--- src/rtl/uart_pkg.sv ---
// ============================================================================
// uart_pkg : shared UART receive types, parity codes and prescale constants
// Rev 1.0
// ============================================================================
`default_nettype none

package uart_pkg;

  localparam int unsigned DATA_WIDTH_DEF = 8;

  localparam int unsigned PRESCALE_8  = 8;
  localparam int unsigned PRESCALE_16 = 16;
  localparam int unsigned PRESCALE_32 = 32;

  typedef enum logic [2:0] {
    ST_IDLE   = 3'd0,
    ST_START  = 3'd1,
    ST_DATA   = 3'd2,
    ST_PARITY = 3'd3,
    ST_STOP   = 3'd4
  } rx_state_e;

  typedef enum logic {
    PAR_EVEN = 1'b0,
    PAR_ODD  = 1'b1
  } par_typ_e;

  function automatic logic prescale_legal(input int unsigned p);
    return (p == PRESCALE_8) || (p == PRESCALE_16) || (p == PRESCALE_32);
  endfunction

endpackage

`default_nettype wire

--- src/rtl/uart_rx_edge_bit_counter.sv ---
// ============================================================================
// uart_rx_edge_bit_counter : per-bit oversampling edge counter and data-bit
// counter with bit-end / sample-point strobes. Macro: UART_RX_MAJORITY_VOTE_EN
// Rev 1.0
// ============================================================================
`default_nettype none

module uart_rx_edge_bit_counter
  import uart_pkg::*;
#(
  parameter int DATA_WIDTH = DATA_WIDTH_DEF,
  parameter int PRESCALE_W = 6
) (
  input  logic                  CLK,
  input  logic                  RST,
  input  logic                  en_i,
  input  logic                  data_en_i,
  input  logic [PRESCALE_W-1:0] prescale_i,
  output logic                  bit_end_o,
  output logic                  sample_point_o,
`ifdef UART_RX_MAJORITY_VOTE_EN
  output logic                  vote_early_o,
  output logic                  vote_mid_o,
`endif
  output logic                  last_bit_o
);

  localparam int BCW = (DATA_WIDTH > 1) ? $clog2(DATA_WIDTH) : 1;
  localparam logic [PRESCALE_W-1:0] ONE_P    = PRESCALE_W'(1);
  localparam logic [BCW-1:0]        ONE_B    = BCW'(1);
  localparam logic [BCW-1:0]        LAST_BIT = BCW'(DATA_WIDTH - 1);

  logic [PRESCALE_W-1:0] edge_cnt_q, edge_cnt_d;
  logic [BCW-1:0]        bit_cnt_q, bit_cnt_d;
  logic [PRESCALE_W-1:0] half_w;

  assign half_w     = prescale_i >> 1;
  assign bit_end_o  = en_i && (edge_cnt_q == (prescale_i - ONE_P));
  assign last_bit_o = (bit_cnt_q == LAST_BIT);

`ifdef UART_RX_MAJORITY_VOTE_EN
  // Decision lands one edge after mid-bit, once all three votes are in.
  assign vote_early_o   = en_i && (edge_cnt_q == (half_w - ONE_P));
  assign vote_mid_o     = en_i && (edge_cnt_q == half_w);
  assign sample_point_o = en_i && (edge_cnt_q == (half_w + ONE_P));
`else
  assign sample_point_o = en_i && (edge_cnt_q == half_w);
`endif

  always_comb begin
    edge_cnt_d = edge_cnt_q;
    bit_cnt_d  = bit_cnt_q;
    if (!en_i) begin
      edge_cnt_d = '0;
      bit_cnt_d  = '0;
    end else if (bit_end_o) begin
      edge_cnt_d = '0;
      if (data_en_i) begin
        bit_cnt_d = last_bit_o ? '0 : (bit_cnt_q + ONE_B);
      end
    end else begin
      edge_cnt_d = edge_cnt_q + ONE_P;
    end
  end

  always_ff @(posedge CLK or negedge RST) begin
    if (!RST) begin
      edge_cnt_q <= '0;
      bit_cnt_q  <= '0;
    end else begin
      edge_cnt_q <= edge_cnt_d;
      bit_cnt_q  <= bit_cnt_d;
    end
  end

endmodule

`default_nettype wire

--- src/rtl/uart_rx_controller.sv ---
// ============================================================================
// uart_rx_controller : UART receive frame FSM (start/data/parity/stop) with
// registered outputs. Macro: UART_RX_MAJORITY_VOTE_EN (3-sample bit voting)
// Rev 1.0
// ============================================================================
`default_nettype none

module uart_rx_controller
  import uart_pkg::*;
#(
  parameter int DATA_WIDTH = DATA_WIDTH_DEF,
  parameter int PRESCALE_W = 6
) (
  input  logic                  CLK,
  input  logic                  RST,
  input  logic                  RX_IN,
  input  logic                  PAR_EN,
  input  logic                  PAR_TYP,
  input  logic [PRESCALE_W-1:0] Prescale,
  output logic [DATA_WIDTH-1:0] P_DATA,
  output logic                  Data_Valid,
  output logic                  Par_Err,
  output logic                  Stop_Err,
  output logic                  Busy
);

  rx_state_e             state_q, state_d;
  logic [PRESCALE_W-1:0] presc_q, presc_d;
  logic                  par_en_q, par_en_d;
  par_typ_e              par_typ_q, par_typ_d;
  logic [DATA_WIDTH-1:0] shift_q, shift_d;
  logic [DATA_WIDTH-1:0] pdata_q, pdata_d;
  logic                  dv_q, dv_d;
  logic                  par_err_q, par_err_d;
  logic                  stop_err_q, stop_err_d;
  logic                  busy_q, busy_d;

  logic cnt_en_w, bit_end_w, sample_point_w, last_bit_w, sample_w;

  assign cnt_en_w = (state_q != ST_IDLE);

`ifdef UART_RX_MAJORITY_VOTE_EN
  logic vote_early_w, vote_mid_w;
  logic v_early_q, v_mid_q;

  always_ff @(posedge CLK or negedge RST) begin
    if (!RST) begin
      v_early_q <= 1'b0;
      v_mid_q   <= 1'b0;
    end else begin
      if (vote_early_w) v_early_q <= RX_IN;
      if (vote_mid_w)   v_mid_q   <= RX_IN;
    end
  end

  assign sample_w = (v_early_q & v_mid_q) | (v_early_q & RX_IN) | (v_mid_q & RX_IN);
`else
  assign sample_w = RX_IN;
`endif

  uart_rx_edge_bit_counter #(
    .DATA_WIDTH (DATA_WIDTH),
    .PRESCALE_W (PRESCALE_W)
  ) u_cnt (
    .CLK            (CLK),
    .RST            (RST),
    .en_i           (cnt_en_w),
    .data_en_i      (state_q == ST_DATA),
    .prescale_i     (presc_q),
    .bit_end_o      (bit_end_w),
    .sample_point_o (sample_point_w),
`ifdef UART_RX_MAJORITY_VOTE_EN
    .vote_early_o   (vote_early_w),
    .vote_mid_o     (vote_mid_w),
`endif
    .last_bit_o     (last_bit_w)
  );

  always_comb begin
    state_d    = state_q;
    presc_d    = presc_q;
    par_en_d   = par_en_q;
    par_typ_d  = par_typ_q;
    shift_d    = shift_q;
    pdata_d    = pdata_q;
    dv_d       = 1'b0;
    par_err_d  = par_err_q;
    stop_err_d = stop_err_q;
    case (state_q)
      ST_IDLE: begin
        // An illegal prescale never starts a frame, so the counter cannot run away.
        if (!RX_IN && prescale_legal(32'(Prescale))) begin
          state_d    = ST_START;
          presc_d    = Prescale;
          par_en_d   = PAR_EN;
          par_typ_d  = par_typ_e'(PAR_TYP);
          par_err_d  = 1'b0;
          stop_err_d = 1'b0;
        end
      end
      ST_START: begin
        if (sample_point_w && sample_w) state_d = ST_IDLE;
        else if (bit_end_w)             state_d = ST_DATA;
      end
      ST_DATA: begin
        if (sample_point_w) shift_d = {sample_w, shift_q[DATA_WIDTH-1:1]};
        if (bit_end_w && last_bit_w) state_d = par_en_q ? ST_PARITY : ST_STOP;
      end
      ST_PARITY: begin
        if (sample_point_w && (sample_w != ((^shift_q) ^ (par_typ_q == PAR_ODD))))
          par_err_d = 1'b1;
        if (bit_end_w) state_d = ST_STOP;
      end
      ST_STOP: begin
        if (sample_point_w && !sample_w) stop_err_d = 1'b1;
        if (bit_end_w) begin
          state_d = ST_IDLE;
          // Stop_Err still clear here means the stop sample was a 1.
          if (!stop_err_q && !par_err_q) begin
            pdata_d = shift_q;
            dv_d    = 1'b1;
          end
        end
      end
      default: state_d = ST_IDLE;
    endcase
    busy_d = (state_d != ST_IDLE);
  end

  always_ff @(posedge CLK or negedge RST) begin
    if (!RST) begin
      state_q    <= ST_IDLE;
      presc_q    <= '0;
      par_en_q   <= 1'b0;
      par_typ_q  <= PAR_EVEN;
      shift_q    <= '0;
      pdata_q    <= '0;
      dv_q       <= 1'b0;
      par_err_q  <= 1'b0;
      stop_err_q <= 1'b0;
      busy_q     <= 1'b0;
    end else begin
      state_q    <= state_d;
      presc_q    <= presc_d;
      par_en_q   <= par_en_d;
      par_typ_q  <= par_typ_d;
      shift_q    <= shift_d;
      pdata_q    <= pdata_d;
      dv_q       <= dv_d;
      par_err_q  <= par_err_d;
      stop_err_q <= stop_err_d;
      busy_q     <= busy_d;
    end
  end

  assign P_DATA     = pdata_q;
  assign Data_Valid = dv_q;
  assign Par_Err    = par_err_q;
  assign Stop_Err   = stop_err_q;
  assign Busy       = busy_q;

endmodule

`default_nettype wire
--- config.mk ---
export PLATFORM = ihp-sg13g2
export DESIGN_NAME = uart_rx_controller
export DESIGN_NICKNAME = d
export VERILOG_FILES = /design/src/rtl/uart_pkg.sv /design/src/rtl/uart_rx_edge_bit_counter.sv /design/src/rtl/uart_rx_controller.sv
export SDC_FILE = /design/constraint.sdc
export NUM_CORES = 1
export LEC_CHECK = 0
export ABC_AREA = 1
export BUFFER_PORTS_ARGS = -buffer_cell sg13g2_buf_2
export CAP_MARGIN = 20
export CORE_ASPECT_RATIO = 1.2
export CORE_MARGIN = 20
export CORE_UTILIZATION = 60
export CTS_BUF_LIST = sg13g2_buf_16
export CTS_CLUSTER_DIAMETER = 30
export DETAILED_ROUTE_END_ITERATION = 12
export PLACE_DENSITY = 0.79
export SLEW_MARGIN = 20
export SYNTH_ARGS = -nofsm -noshare
export SYNTH_HDL_FRONTEND = slang
export SYNTH_HIERARCHICAL = 1
export SYNTH_SLANG_ARGS = --single-unit
export TNS_END_PERCENT = 50
--- constraint.sdc ---
create_clock -name CLK -period 2.4 [get_ports CLK]
set_input_delay 0.24 -clock CLK [delete_from_list [all_inputs] [get_ports CLK]]
set_output_delay 0.24 -clock CLK [all_outputs]
set_load 0.02 [all_outputs]
After elaboration in Yosys (flattened, before gate mapping):

Index checks and enable logic that the tools add are counted.

* bits in registers: 40
* bits of input ports: 11
* output and inout port bits: 12
* logic and storage cells: 79

* add/sub/neg operators: 3
* equality and inequality tests: 16
* mux-type cells: 22
* bitwise gates (word level): 1
* reductions and logical operators: 25

Operators with widths (number)
* two-way mux 3 bit: 11
* case mux 3 bit (5 select lines): 1
* two-way mux 6 bit: 2
* != test 2 bit (second input constant): 5
* AND reduction 3 bit: 3
* logical AND 1 bit: 8
* XOR reduction 8 bit: 1
* adder 6 x 1 -> 6 bit (second input constant): 1
* == test 3 x 2 -> 1 bit (second input constant): 2
* == test 3 bit (second input constant): 2
* == test 6 x 4 -> 1 bit (second input constant): 1
* == test 6 x 5 -> 1 bit: 1
* == test 6 x 5 -> 1 bit (second input constant): 1
* == test 6 bit: 1
* == test 6 bit (second input constant): 1
* two-way mux 1 bit: 6
* AND reduction 2 bit: 3
* nonzero test 3 bit: 2
* subtractor 6 x 1 -> 6 bit (second input constant): 1
* case mux 1 bit (2 select lines): 2
* nonzero test 2 bit: 2
* adder 3 x 1 -> 3 bit (second input constant): 1
* == test 3 x 1 -> 1 bit (second input constant): 1
* zero test 1 bit: 3
* other kinds (4): 5

Longest topological paths before layout:

Gate-level depths: netlist of run 1.

* depth in word-level cells: 7
* gate-level depth with buffers: 14
* mapped depth without buffers: 14

Modules after synthesis:

The synthesis of run 1 kept the hierarchy.

By module, submodules not included
* uart_rx_controller: instances 1, cells each 156, area each 2625.4 µm², seq. area each 1518.7 µm²
* uart_rx_edge_bit_counter: instances 1, cells each 112, area each 1315.4 µm², seq. area each 440.9 µm²

Worst setup path after synthesis of run 1:

No wires, ideal clock.

* path kind: flip-flop to flip-flop
* from: register state_q[0]
* to: register busy_q, in the netlist Busy
* library setup time: 0.128 ns
* arrival time: 1.277 ns
* data required time: 2.272 ns
* setup slack: 0.996 ns
* stages on the path, launching flop included: 13
* buffers on the path: 0
* period minus slack after synthesis: 1.404 ns
* cell sequence: dfrbpq_1 inv_4 nand3_1 nand2b_1 nor4_1 nand4_1 nor3_1 nand2_1 nand3_1 nand2_1 a21oi_1 nor2b_1 nand3_1

* cells in the longest elaborated chain, start to end: 6
* elaborated cells on any way between the ends: 18
* classes of those cells: eq/ne: 4; mux: 7; reduce/logical: 7

Ends and longest elaborated chain
* start: declaration: line uart_rx_controller.sv:27 `rx_state_e state_q, state_d;`
* start signal: assignment: line uart_rx_controller.sv:143 `state_q <= state_d;`
* nonzero test 3 bit: line uart_rx_controller.sv:40 `assign cnt_en_w = (state_q != ST_IDLE);`
* via cnt_en_w: line uart_rx_controller.sv:38 `logic cnt_en_w, bit_end_w, sample_point_w, last_bit_w, sample_w;`
* logical AND 1 bit: line uart_rx_edge_bit_counter.sv:47 `assign sample_point_o = en_i && (edge_cnt_q == half_w);`
* via sample_point_w: line uart_rx_controller.sv:38
* logical AND 1 bit: line uart_rx_controller.sv:102 `if (sample_point_w && sample_w) state_d = ST_IDLE;`
* two-way mux 3 bit: line uart_rx_controller.sv:102
* case mux 3 bit (5 select lines): line uart_rx_controller.sv:89 `case (state_q)`
* nonzero test 3 bit: line uart_rx_controller.sv:127 `busy_d = (state_d != ST_IDLE);`
* via busy_d: line uart_rx_controller.sv:36 `logic busy_q, busy_d;`
* end signal: assignment: line uart_rx_controller.sv:152 `busy_q <= busy_d;`
* end: declaration: line uart_rx_controller.sv:36

The timed path passes the listed nets, and every way through them passes these cells.
A chain may end at the register's enable or synchronous reset.

Worst setup path in the final report of run 1:

* from: register presc_q[1]
* to: register pdata_q[7], in the netlist P_DATA[7]

* cells in the longest elaborated chain, start to end: 4

Ends and longest elaborated chain
* start: declaration: line uart_rx_controller.sv:28 `logic [PRESCALE_W-1:0] presc_q, presc_d;`
* start signal: assignment: line uart_rx_controller.sv:144 `presc_q <= presc_d;`
* subtractor 6 x 1 -> 6 bit: line uart_rx_edge_bit_counter.sv:38 `assign bit_end_o = en_i && (edge_cnt_q == (prescale_i - ONE_P));`
* == test 6 bit: line uart_rx_edge_bit_counter.sv:38
* logical AND 1 bit: line uart_rx_edge_bit_counter.sv:38
* via bit_end_w: line uart_rx_controller.sv:38
* AND reduction 3 bit (no source line)
* end signal: assignment: line uart_rx_controller.sv:148 `pdata_q <= pdata_d;`
* end: declaration: line uart_rx_controller.sv:32 `logic [DATA_WIDTH-1:0] pdata_q, pdata_d;`

The timed path passes the listed nets, and every way through them passes these cells.

==> flow_summary.ini, run 1 <==
[flow_run]
cap_violations = 0

[floorplan]
tap_cells = 0
num_rows = 22
io-pin-count = 23
die_w_um = 114
initial_core_util_pct = 64.5
dieArea_um2 = 14700
core_region_area_um2 = 6110
dieHeight_um = 129

[timing]
slew_violations = 0
finalSetupViolCount = 0
drv_fanout = 0
slew_headroom_pct = 85.5
worst_pin_slew_ns = 0.364
rsz0062_at_grt = false
max_freq_mhz = 577
tns_ns = 0
finalHoldViolCount = 0
finalCriticalPeriod_ns = 1.73
skew_ns = 0.00273
period_share_pct = 72.3

[critical_path]
reg2reg_from = presc_q[1]
crit_fanout = 8
required_ns = 2.42
cp-end-kind = flip-flop
reg2reg_depth = 10
r2r_end = P_DATA[7]
rrSetupSlack_ns = 0.67
cp-start-kind = flip-flop
cp.arrival_ns = 1.76
worst-setup-path-type = flip-flop to flip-flop

[logic_synthesis]
synth_area_leaders = dfrbpq_1 50%, nand2_1 11%, o21ai_1 5.8%
ys.flop_type = dfrbpq_1
postSynthAreaPerCell_um2 = 14.7
postSynthCellCount = 268
ys_seq_area_share_pct = 49.7
synth_commonest_cells = 60 x nand2_1, 40 x dfrbpq_1, 33 x inv_1, 25 x o21ai_1, 18 x nor2_1
synth_area_um2 = 3940
synth_most_common_cell = nand2_1
synth_largest_area_cell = dfrbpq_1
yosysUniqueCellTypes = 26
syn_nets = 279
synth_top_area_share_pct = 49.7
yosys_warnings = 4
synth-seq-cells = 40

[power_and_ir_drop]
power.total_mw = 2.23
ir_worst_vdd_uv = 8160
p_per_area_nw_per_um2 = 488
p_leak_nw = 126

[clock_tree]
clk_pin_slew_worst_paths_ns = 0.02
cts_tree = done
clkLatencyLatePin_ns = 0.16
clkSinkCount = 40
cts_inserted_buffers = 9
cts_root_buf = buf_16
cts_resized = 0
cts.path.max_buffers = 2
cts_hold_buf = 0
postCtsSetupRepairBufs = 0
htreeDepth = 3

[final_layout]
final_area_um2 = 4580
drive_above_1_share_pct = 18.0
num_antenna_cells = 0
area_delta_synth_final_pct = 16.1
nets = 318

[drt]
routed.top_layer = Metal4
drt-total-wl_um = 6070
dr_wl_metal4_um = 42
dr_wl_metal3_um = 2590
drtPass1Iterations = 4
post_drt_wl_per_cell_um = 19.9
vias_per_cell = 5.67
num_vias = 1730
drt-metal2-wl_um = 3430
drc = 0
drtAntennaViolNets = 0
drt_first_iter_violations = 69

[status]
outcome = finished clean

[hold_path]
hold_path_depth = 3
hp-class = primary input to flip-flop
min_to = par_typ_q
min_from = PAR_TYP

[place]
io_buffers = 22
dpl_cell_area_um2 = 4170
gp_congestion = 0.524
dp.final_hpwl_um = 4630

[grt]
antenna_found_initial = 0
grt_pass1_wl_um = 10200
grt_pass1_vias = 1760
grt_remaining_overflow = 0
track_usage_pct = 6.35
grt_max_degree = 9
==> critical path, cell delays in order, from the launching register on <==
cell	delay (ns)
dfrbpq_1	0.23
nor2_2	0.12
nand3_1	0.18
nand2_1	0.12
nand2_2	0.06
nand2_2	0.04
nand2_2	0.06
nor2_2	0.12
nand4_1	0.33
buf_1	0.23
o21ai_1	0.12
==> how the worst max path moves through the flow <==
stage | startpoint | end | slack, ns | cells after the start
after floorplan | state_q[0] | Busy | 1.0 | 12
final | presc_q[1] | P_DATA[7] | 0.67 | 10
after detailed placement | state_q[0] | Busy | 0.69 | 12
after global routing | state_q[2] | Busy | 0.49 | 12
after global placement | state_q[0] | Busy | 0.72 | 12
after CTS | presc_q[1] | P_DATA[7] | 0.68 | 10
==> power by group <==
group / internal, mW / total [mW] / switching [mW]
combinational: 0.159 / 0.393 / 0.235
clock: 0.543 / 0.745 / 0.202
sequential: 1.04 / 1.10 / 0.0578
total: 1.74 / 2.23 / 0.494
==> placed cells by master (no fill, tap or decap), types with 10 or more instances in the layout <==
cell,Yosys,routed
nand2_2,10,10
nor2b_1,12,12
o21ai_1,25,25
nor2_1,18,18
buf_2,1,22
nor3_1,10,10
dfrbpq_1,40,40
nand2_1,60,60
inv_1,33,33
nand3_1,14,14
==> cell type report <==
| cell class | count | area [um2] |
|---|---|---|
| flip-flops and latches | 40 | 1960 |
| clock buffers | 9 | 408 |
| inverters | 39 | 238 |
| fillers | 271 | 1530 |
| multi-input cells | 186 | 1710 |
| repair buffers | 31 | 265 |
==> stage by stage <==
step	cells	utilization [%]	setup WS (ns)	hold slack, ns
2_1_floorplan	268	-	0.996	0.277
3_3_place_gp	296	68.2	0.718	0.279
3_5_place_dp	296	68.2	0.693	0.287
4_1_cts	305	74.9	0.679	0.254
5_1_grt	305	74.9	0.491	0.261
6_report	305	74.9	0.666	0.263
==> logic make-up (layout without fill, tap and decap cells) <==
family / count (synthesis) / after routing / share of synthesized area (%)
buffers and inverters: 42 / 79 / 7.00
xor gates and xnor gates: 13 / 13 / 4.79
DFF: 40 / 40 / 49.7
AOI/OAI and AO/OA: 31 / 31 / 7.55
muxes: 2 / 2 / 0.921
and+or+nand+nor: 140 / 140 / 30.0
==> sequential cells by signal, indices dropped and copies added (netlist names) <==
signal,count
Busy,1
Data_Valid,1
P_DATA,8
Par_Err,1
Stop_Err,1
par_en_q,1
par_typ_q,1
presc_q,6
shift_q,8
state_q,3
u_cnt/bit_cnt_q,3
u_cnt/edge_cnt_q,6
==> routing by layer <==
metal	vias up	GRT usage [%]
Metal1	952	-
Metal2	764	16.2
Metal3	14	9.94
Metal4	0	0
Metal5	-	0
Note: power is estimated with default switching activity, not from simulation.
==> run 2, diff against run 1 <==
--- a/config.mk
+++ b/config.mk
@@ -10,11 +10,11 @@
 export CAP_MARGIN = 20
 export CORE_ASPECT_RATIO = 1.2
 export CORE_MARGIN = 20
-export CORE_UTILIZATION = 60
+export CORE_UTILIZATION = 53
 export CTS_BUF_LIST = sg13g2_buf_16
 export CTS_CLUSTER_DIAMETER = 30
 export DETAILED_ROUTE_END_ITERATION = 12
-export PLACE_DENSITY = 0.79
+export PLACE_DENSITY = 0.74
 export SLEW_MARGIN = 20
 export SYNTH_ARGS = -nofsm -noshare
 export SYNTH_HDL_FRONTEND = slang
==> constraint.sdc (replaced) <==
create_clock -name CLK -period 1.4 [get_ports CLK]
set_input_delay 0.14 -clock CLK [delete_from_list [all_inputs] [get_ports CLK]]
set_output_delay 0.14 -clock CLK [all_outputs]
set_load 0.02 [all_outputs]
==> flow_summary.ini, run 2 (synthesized netlist as in run 1, its figures left out) <==
[status]
outcome = finished with violations
violations = setup timing

[floorplan]
dieArea_um2 = 16000
num_rows = 24
core_region_area_um2 = 7100
tap_cells = 0
dieHeight_um = 134
initial_core_util_pct = 55.5
io-pin-count = 23
die_w_um = 119

[timing]
rsz0062_at_grt = true
drv_fanout = 0
worst_hold_slack_ns = 0.150
setup_slack_ns = -0.0294
slew_violations = 0
worst_pin_slew_ns = 0.353
finalSetupViolCount = 6
slew_headroom_pct = 85.9
finalHoldViolCount = 0
skew_ns = 0.00327
max_freq_mhz = 700
tns_ns = -0.0856
finalCriticalPeriod_ns = 1.43
period_share_pct = 102

[drt]
drtPass1Iterations = 4
post_drt_wl_per_cell_um = 20.7
num_vias = 1872
routed.top_layer = Metal4
drt_first_iter_violations = 128
drt-total-wl_um = 6950
dr_wl_metal4_um = 310
drc = 0
vias_per_cell = 5.59
drt-metal2-wl_um = 3920
drtAntennaViolNets = 0
dr_wl_metal3_um = 2710

[final_layout]
final_cell_mix = 55 x nand2_1, 38 x dfrbpq_1, 31 x inv_1, 30 x buf_1, 26 x buf_2
final_util_pct = 69.4
area_delta_synth_final_pct = 25.0
final_common_cell = nand2_1
num-fill-cells = 358
num_antenna_cells = 0
drive_above_1_share_pct = 24.2
nets = 348

[clock_tree]
clk_pin_slew_worst_paths_ns = 0.02
clkSinkCount = 40
clkLatencyLatePin_ns = 0.16
cts.path.max_buffers = 2
cts_tree = done
cts_inserted_buffers = 9
cts_root_buf = buf_16
cts_hold_buf = 0
htreeDepth = 3

[critical_path]
crit_fanout = 8
required_ns = 1.42
critPathMaxStageDelay_ns = 0.19
path_buf_inv = 3
cp-end-kind = flip-flop
crit_chain = buf_2 -> xor2_1 -> nand2_2 -> nand3_1 -> nor2_2 -> nand2_2 -> nor2_2 -> nand4_1 -> buf_4 -> buf_8 -> o21ai_1
cp-start-kind = flip-flop
cp.arrival_ns = 1.45
crit_family = simple AND/OR/NAND/NOR gates
slowest_stage = dfrbpq_2
worst-setup-path-type = flip-flop to flip-flop

[grt]
grt_max_degree = 9
grt_pass1_wl_um = 10700
grt_pass1_vias = 1834
grt_remaining_overflow = 0
track_usage_pct = 6.15
antenna_found_initial = 0

[power_and_ir_drop]
p_per_area_nw_per_um2 = 805
power.total_mw = 3.97
ir_worst_vdd_uv = 7060
p_leak_nw = 165

[place]
dp.final_hpwl_um = 5060
io_buffers = 22
pre_cts_ws_ns = -0.0495
gp_congestion = 0.512

[hold_path]
hp-class = primary input to flip-flop

[flow_run]
cap_violations = 0
run 2: cell count changes in the layout (fill, tap and decap cells not counted), moves of 2 or more:
cell      delta
buf_1       +21
nand2_1      -5
nand2_2      +5
buf_2        +4
buf_4        +4
nor3_1       -3
nor3_2       +3
dfrbpq_1     -2
dfrbpq_2     +2
inv_1        -2
nor2_1       -2
nor2_2       +2
run 2: metrics by stage:
step / cells / area [um2]
4_1_cts: 325 / 4770
5_1_grt: 335 / 4920
2_1_floorplan: 268 / 3950
6_report: 335 / 4920
3_3_place_gp: 315 / 4340
3_5_place_dp: 315 / 4340
run 2: final timing paths:
path	start	end	slack [ns]	depth (start not counted)
worst min-delay path	PAR_EN	par_en_q	0.15	3
worst max register to register	presc_q[1]	P_DATA[6]	-0.03	11
worst min register to register	P_DATA[7]	P_DATA[7]	0.29	2
worst max-delay path	presc_q[1]	P_DATA[6]	-0.03	11
min in group asynchronous	RST	Data_Valid	0.23	1
max in group asynchronous	RST	presc_q[1]	0.80	3
run 2: final cells by class:
cell class                 instances  area, um2  share of cell area (%)
multi-input combinational        186       1770                    36.0
sequential                        40       1960                    39.9
timing repair buffer              61        535                    10.9
clock buffer                       9        408                    8.29
inverter                          39        245                    4.97
run 2: worst reg2reg max path: stages, from the launching register on:
cell      delay [ns]
dfrbpq_2        0.19
buf_2           0.10
xor2_1          0.12
nand2_2         0.05
nand3_1         0.11
nor2_2          0.08
nand2_2         0.07
nor2_2          0.12
nand4_1         0.15
buf_4           0.13
buf_8           0.09
o21ai_1         0.10
run 2: metal layers:
metal	up-vias	GRT usage, %
Metal5	-	0
Metal1	1016	-
Metal4	0	0
Metal2	803	16.6
Metal3	53	9.02
run 2: where the power goes:
part	switching, mW	internal, mW
logic	0.462	0.340
registers	0.0940	1.78
clock network	0.357	0.932
run 2: timing repair:
action / in CTS / in global routing
setup buffers: 1 / 10
pin swaps: 3 / 12
resized for setup: 4 / 16
endpoints found under the setup margin: 4 / 16
gates cloned: 0 / 0
==> run 3, diff against run 2 <==
--- a/config.mk
+++ b/config.mk
@@ -15,6 +15,7 @@
 export CTS_CLUSTER_DIAMETER = 30
 export DETAILED_ROUTE_END_ITERATION = 12
 export PLACE_DENSITY = 0.74
+export SKIP_LAST_GASP = 1
 export SLEW_MARGIN = 20
 export SYNTH_ARGS = -nofsm -noshare
 export SYNTH_HDL_FRONTEND = slang
==> flow_summary.ini, run 3 (synthesized netlist as in run 1, its figures left out) <==
[drt]
drt-total-wl_um = 6920
post_drt_wl_per_cell_um = 20.7
vias_per_cell = 5.64
drtPass1Iterations = 4
drt_first_iter_violations = 105
drtAntennaViolNets = 0
drc = 0
num_vias = 1891

[status]
violations = setup timing
outcome = finished with violations

[timing]
max_freq_mhz = 705
setup_slack_ns = -0.0190
tns_ns = -0.0474
skew_ns = 0.00316
finalHoldViolCount = 0
worst_hold_slack_ns = 0.148
slew_violations = 0
slew_headroom_pct = 85.5
rsz0062_at_grt = true
period_share_pct = 101
drv_fanout = 0
finalSetupViolCount = 4
worst_pin_slew_ns = 0.365
finalCriticalPeriod_ns = 1.42

[grt]
track_usage_pct = 6.12
grt_remaining_overflow = 0
antenna_found_initial = 0
grt_max_degree = 9
grt_pass1_wl_um = 10700
grt_pass1_vias = 1825

[critical_path]
crit_chain = nor2_2 -> nand3_1 -> buf_4 -> nor2_2 -> nor2b_1 -> nand2_1 -> nand2_2 -> nor2_2 -> nand4_1 -> buf_4 -> buf_1 -> mux2_1
slowest_stage = dfrbpq_2
required_ns = 1.44
cp_common_cell = nor2_2
critPathMaxStageDelay_ns = 0.19
cp.arrival_ns = 1.46
cp-end-kind = flip-flop
rrSetupSlack_ns = -0.02
crit_fanout = 6
cp-start-kind = flip-flop
worst-setup-path-type = flip-flop to flip-flop

[place]
dp.final_hpwl_um = 5060
gp_congestion = 0.512
placed_cells = 315
dpl_cell_area_um2 = 4340
io_buffers = 22

[floorplan]
core_region_area_um2 = 7100
die_w_um = 119
tap_cells = 0
num_rows = 24
dieHeight_um = 134
initial_core_util_pct = 55.5
dieArea_um2 = 16000
io-pin-count = 23

[final_layout]
final_common_cell = nand2_1
final_area_um2 = 4900
final_util_pct = 69.1
num_antenna_cells = 0
area_delta_synth_final_pct = 24.4
fin_cells = 335
nets = 348
drive_above_1_share_pct = 23.0
final_cell_mix = 57 x nand2_1, 38 x dfrbpq_1, 31 x inv_1, 30 x buf_1, 26 x buf_2

[clock_tree]
htreeDepth = 3
clkLatencyLatePin_ns = 0.16
cts_root_buf = buf_16
cts.path.max_buffers = 2
cts_inserted_buffers = 9
clkSinkCount = 40
clk_pin_slew_worst_paths_ns = 0.02
cts_hold_buf = 0
cts_tree = done

[flow_run]
cap_violations = 0

[power_and_ir_drop]
p_per_area_nw_per_um2 = 807
ir_worst_vdd_uv = 7060
p_leak_nw = 165

[hold_path]
hp-class = primary input to flip-flop
==> run 3: changes by cell type in the layout (fill, tap and decap cells not counted) <==
cell | before | now
nand2_2 | 15 | 13
nor3_2 | 5 | 4
a21oi_2 | 3 | 2
nand2_1 | 55 | 57
nor3_1 | 7 | 8
a21oi_1 | 2 | 3
==> run 3: final cells by class <==
class / count / area, um2
clock buffer: 9 / 408
multi-input combinational: 186 / 1750
timing repair buffer: 61 / 535
sequential: 40 / 1960
inverter: 39 / 245
fill: 361 / 2190
==> run 3: final timing paths <==
path / from / end / cells after the start
worst max-delay path: presc_q[1] / P_DATA[0] / 12
worst min-delay path: PAR_EN / par_en_q / 3
worst max register to register: presc_q[1] / P_DATA[0] / 12
worst min register to register: P_DATA[7] / P_DATA[7] / 2
max in group asynchronous: RST / presc_q[1] / 3
min in group asynchronous: RST / Data_Valid / 1
==> run 3: repair_timing <==
action	in CTS	in global routing
resized for setup	2	14
setup buffers	1	10
endpoints found under the hold margin	0	0
pin swaps	2	15
setup endpoints to repair	4	20
==> run 3: worst max-delay path: cells and delay by family (launching register included) <==
kind	cells	cell delay (ns)
simple gates	8	0.68
mux	1	0.12
flops	1	0.19
buf+inv	3	0.32
==> run 3: power by group <==
| group | switching (mW) | internal [mW] | total [mW] |
|---|---|---|---|
| combinational | 0.457 | 0.338 | 0.795 |
| clock | 0.357 | 0.932 | 1.29 |
| sequential | 0.0935 | 1.78 | 1.88 |
| total | 0.907 | 3.05 | 3.96 |
==> run 3: routing by layer <==
metal / part of all wire (%) / wire length [um] / up-vias / global-route usage [%]
Metal1: - / - / 1016 / -
Metal2: 57 / 3950 / 826 / 16.5
Metal3: 39 / 2720 / 49 / 8.99
Metal4: 3.7 / 258 / 0 / 0
Metal5: 0 / 0 / - / 0
==> run 3: stage by stage <==
stage | setup slack [ns] | total power [mW]
floorplan | 0.0414 | 2.39
global placement | -0.00412 | 2.60
detailed placement | -0.0495 | 2.61
CTS | -0.0353 | 3.93
global route | -0.131 | 4.12
finish | -0.0190 | 3.96
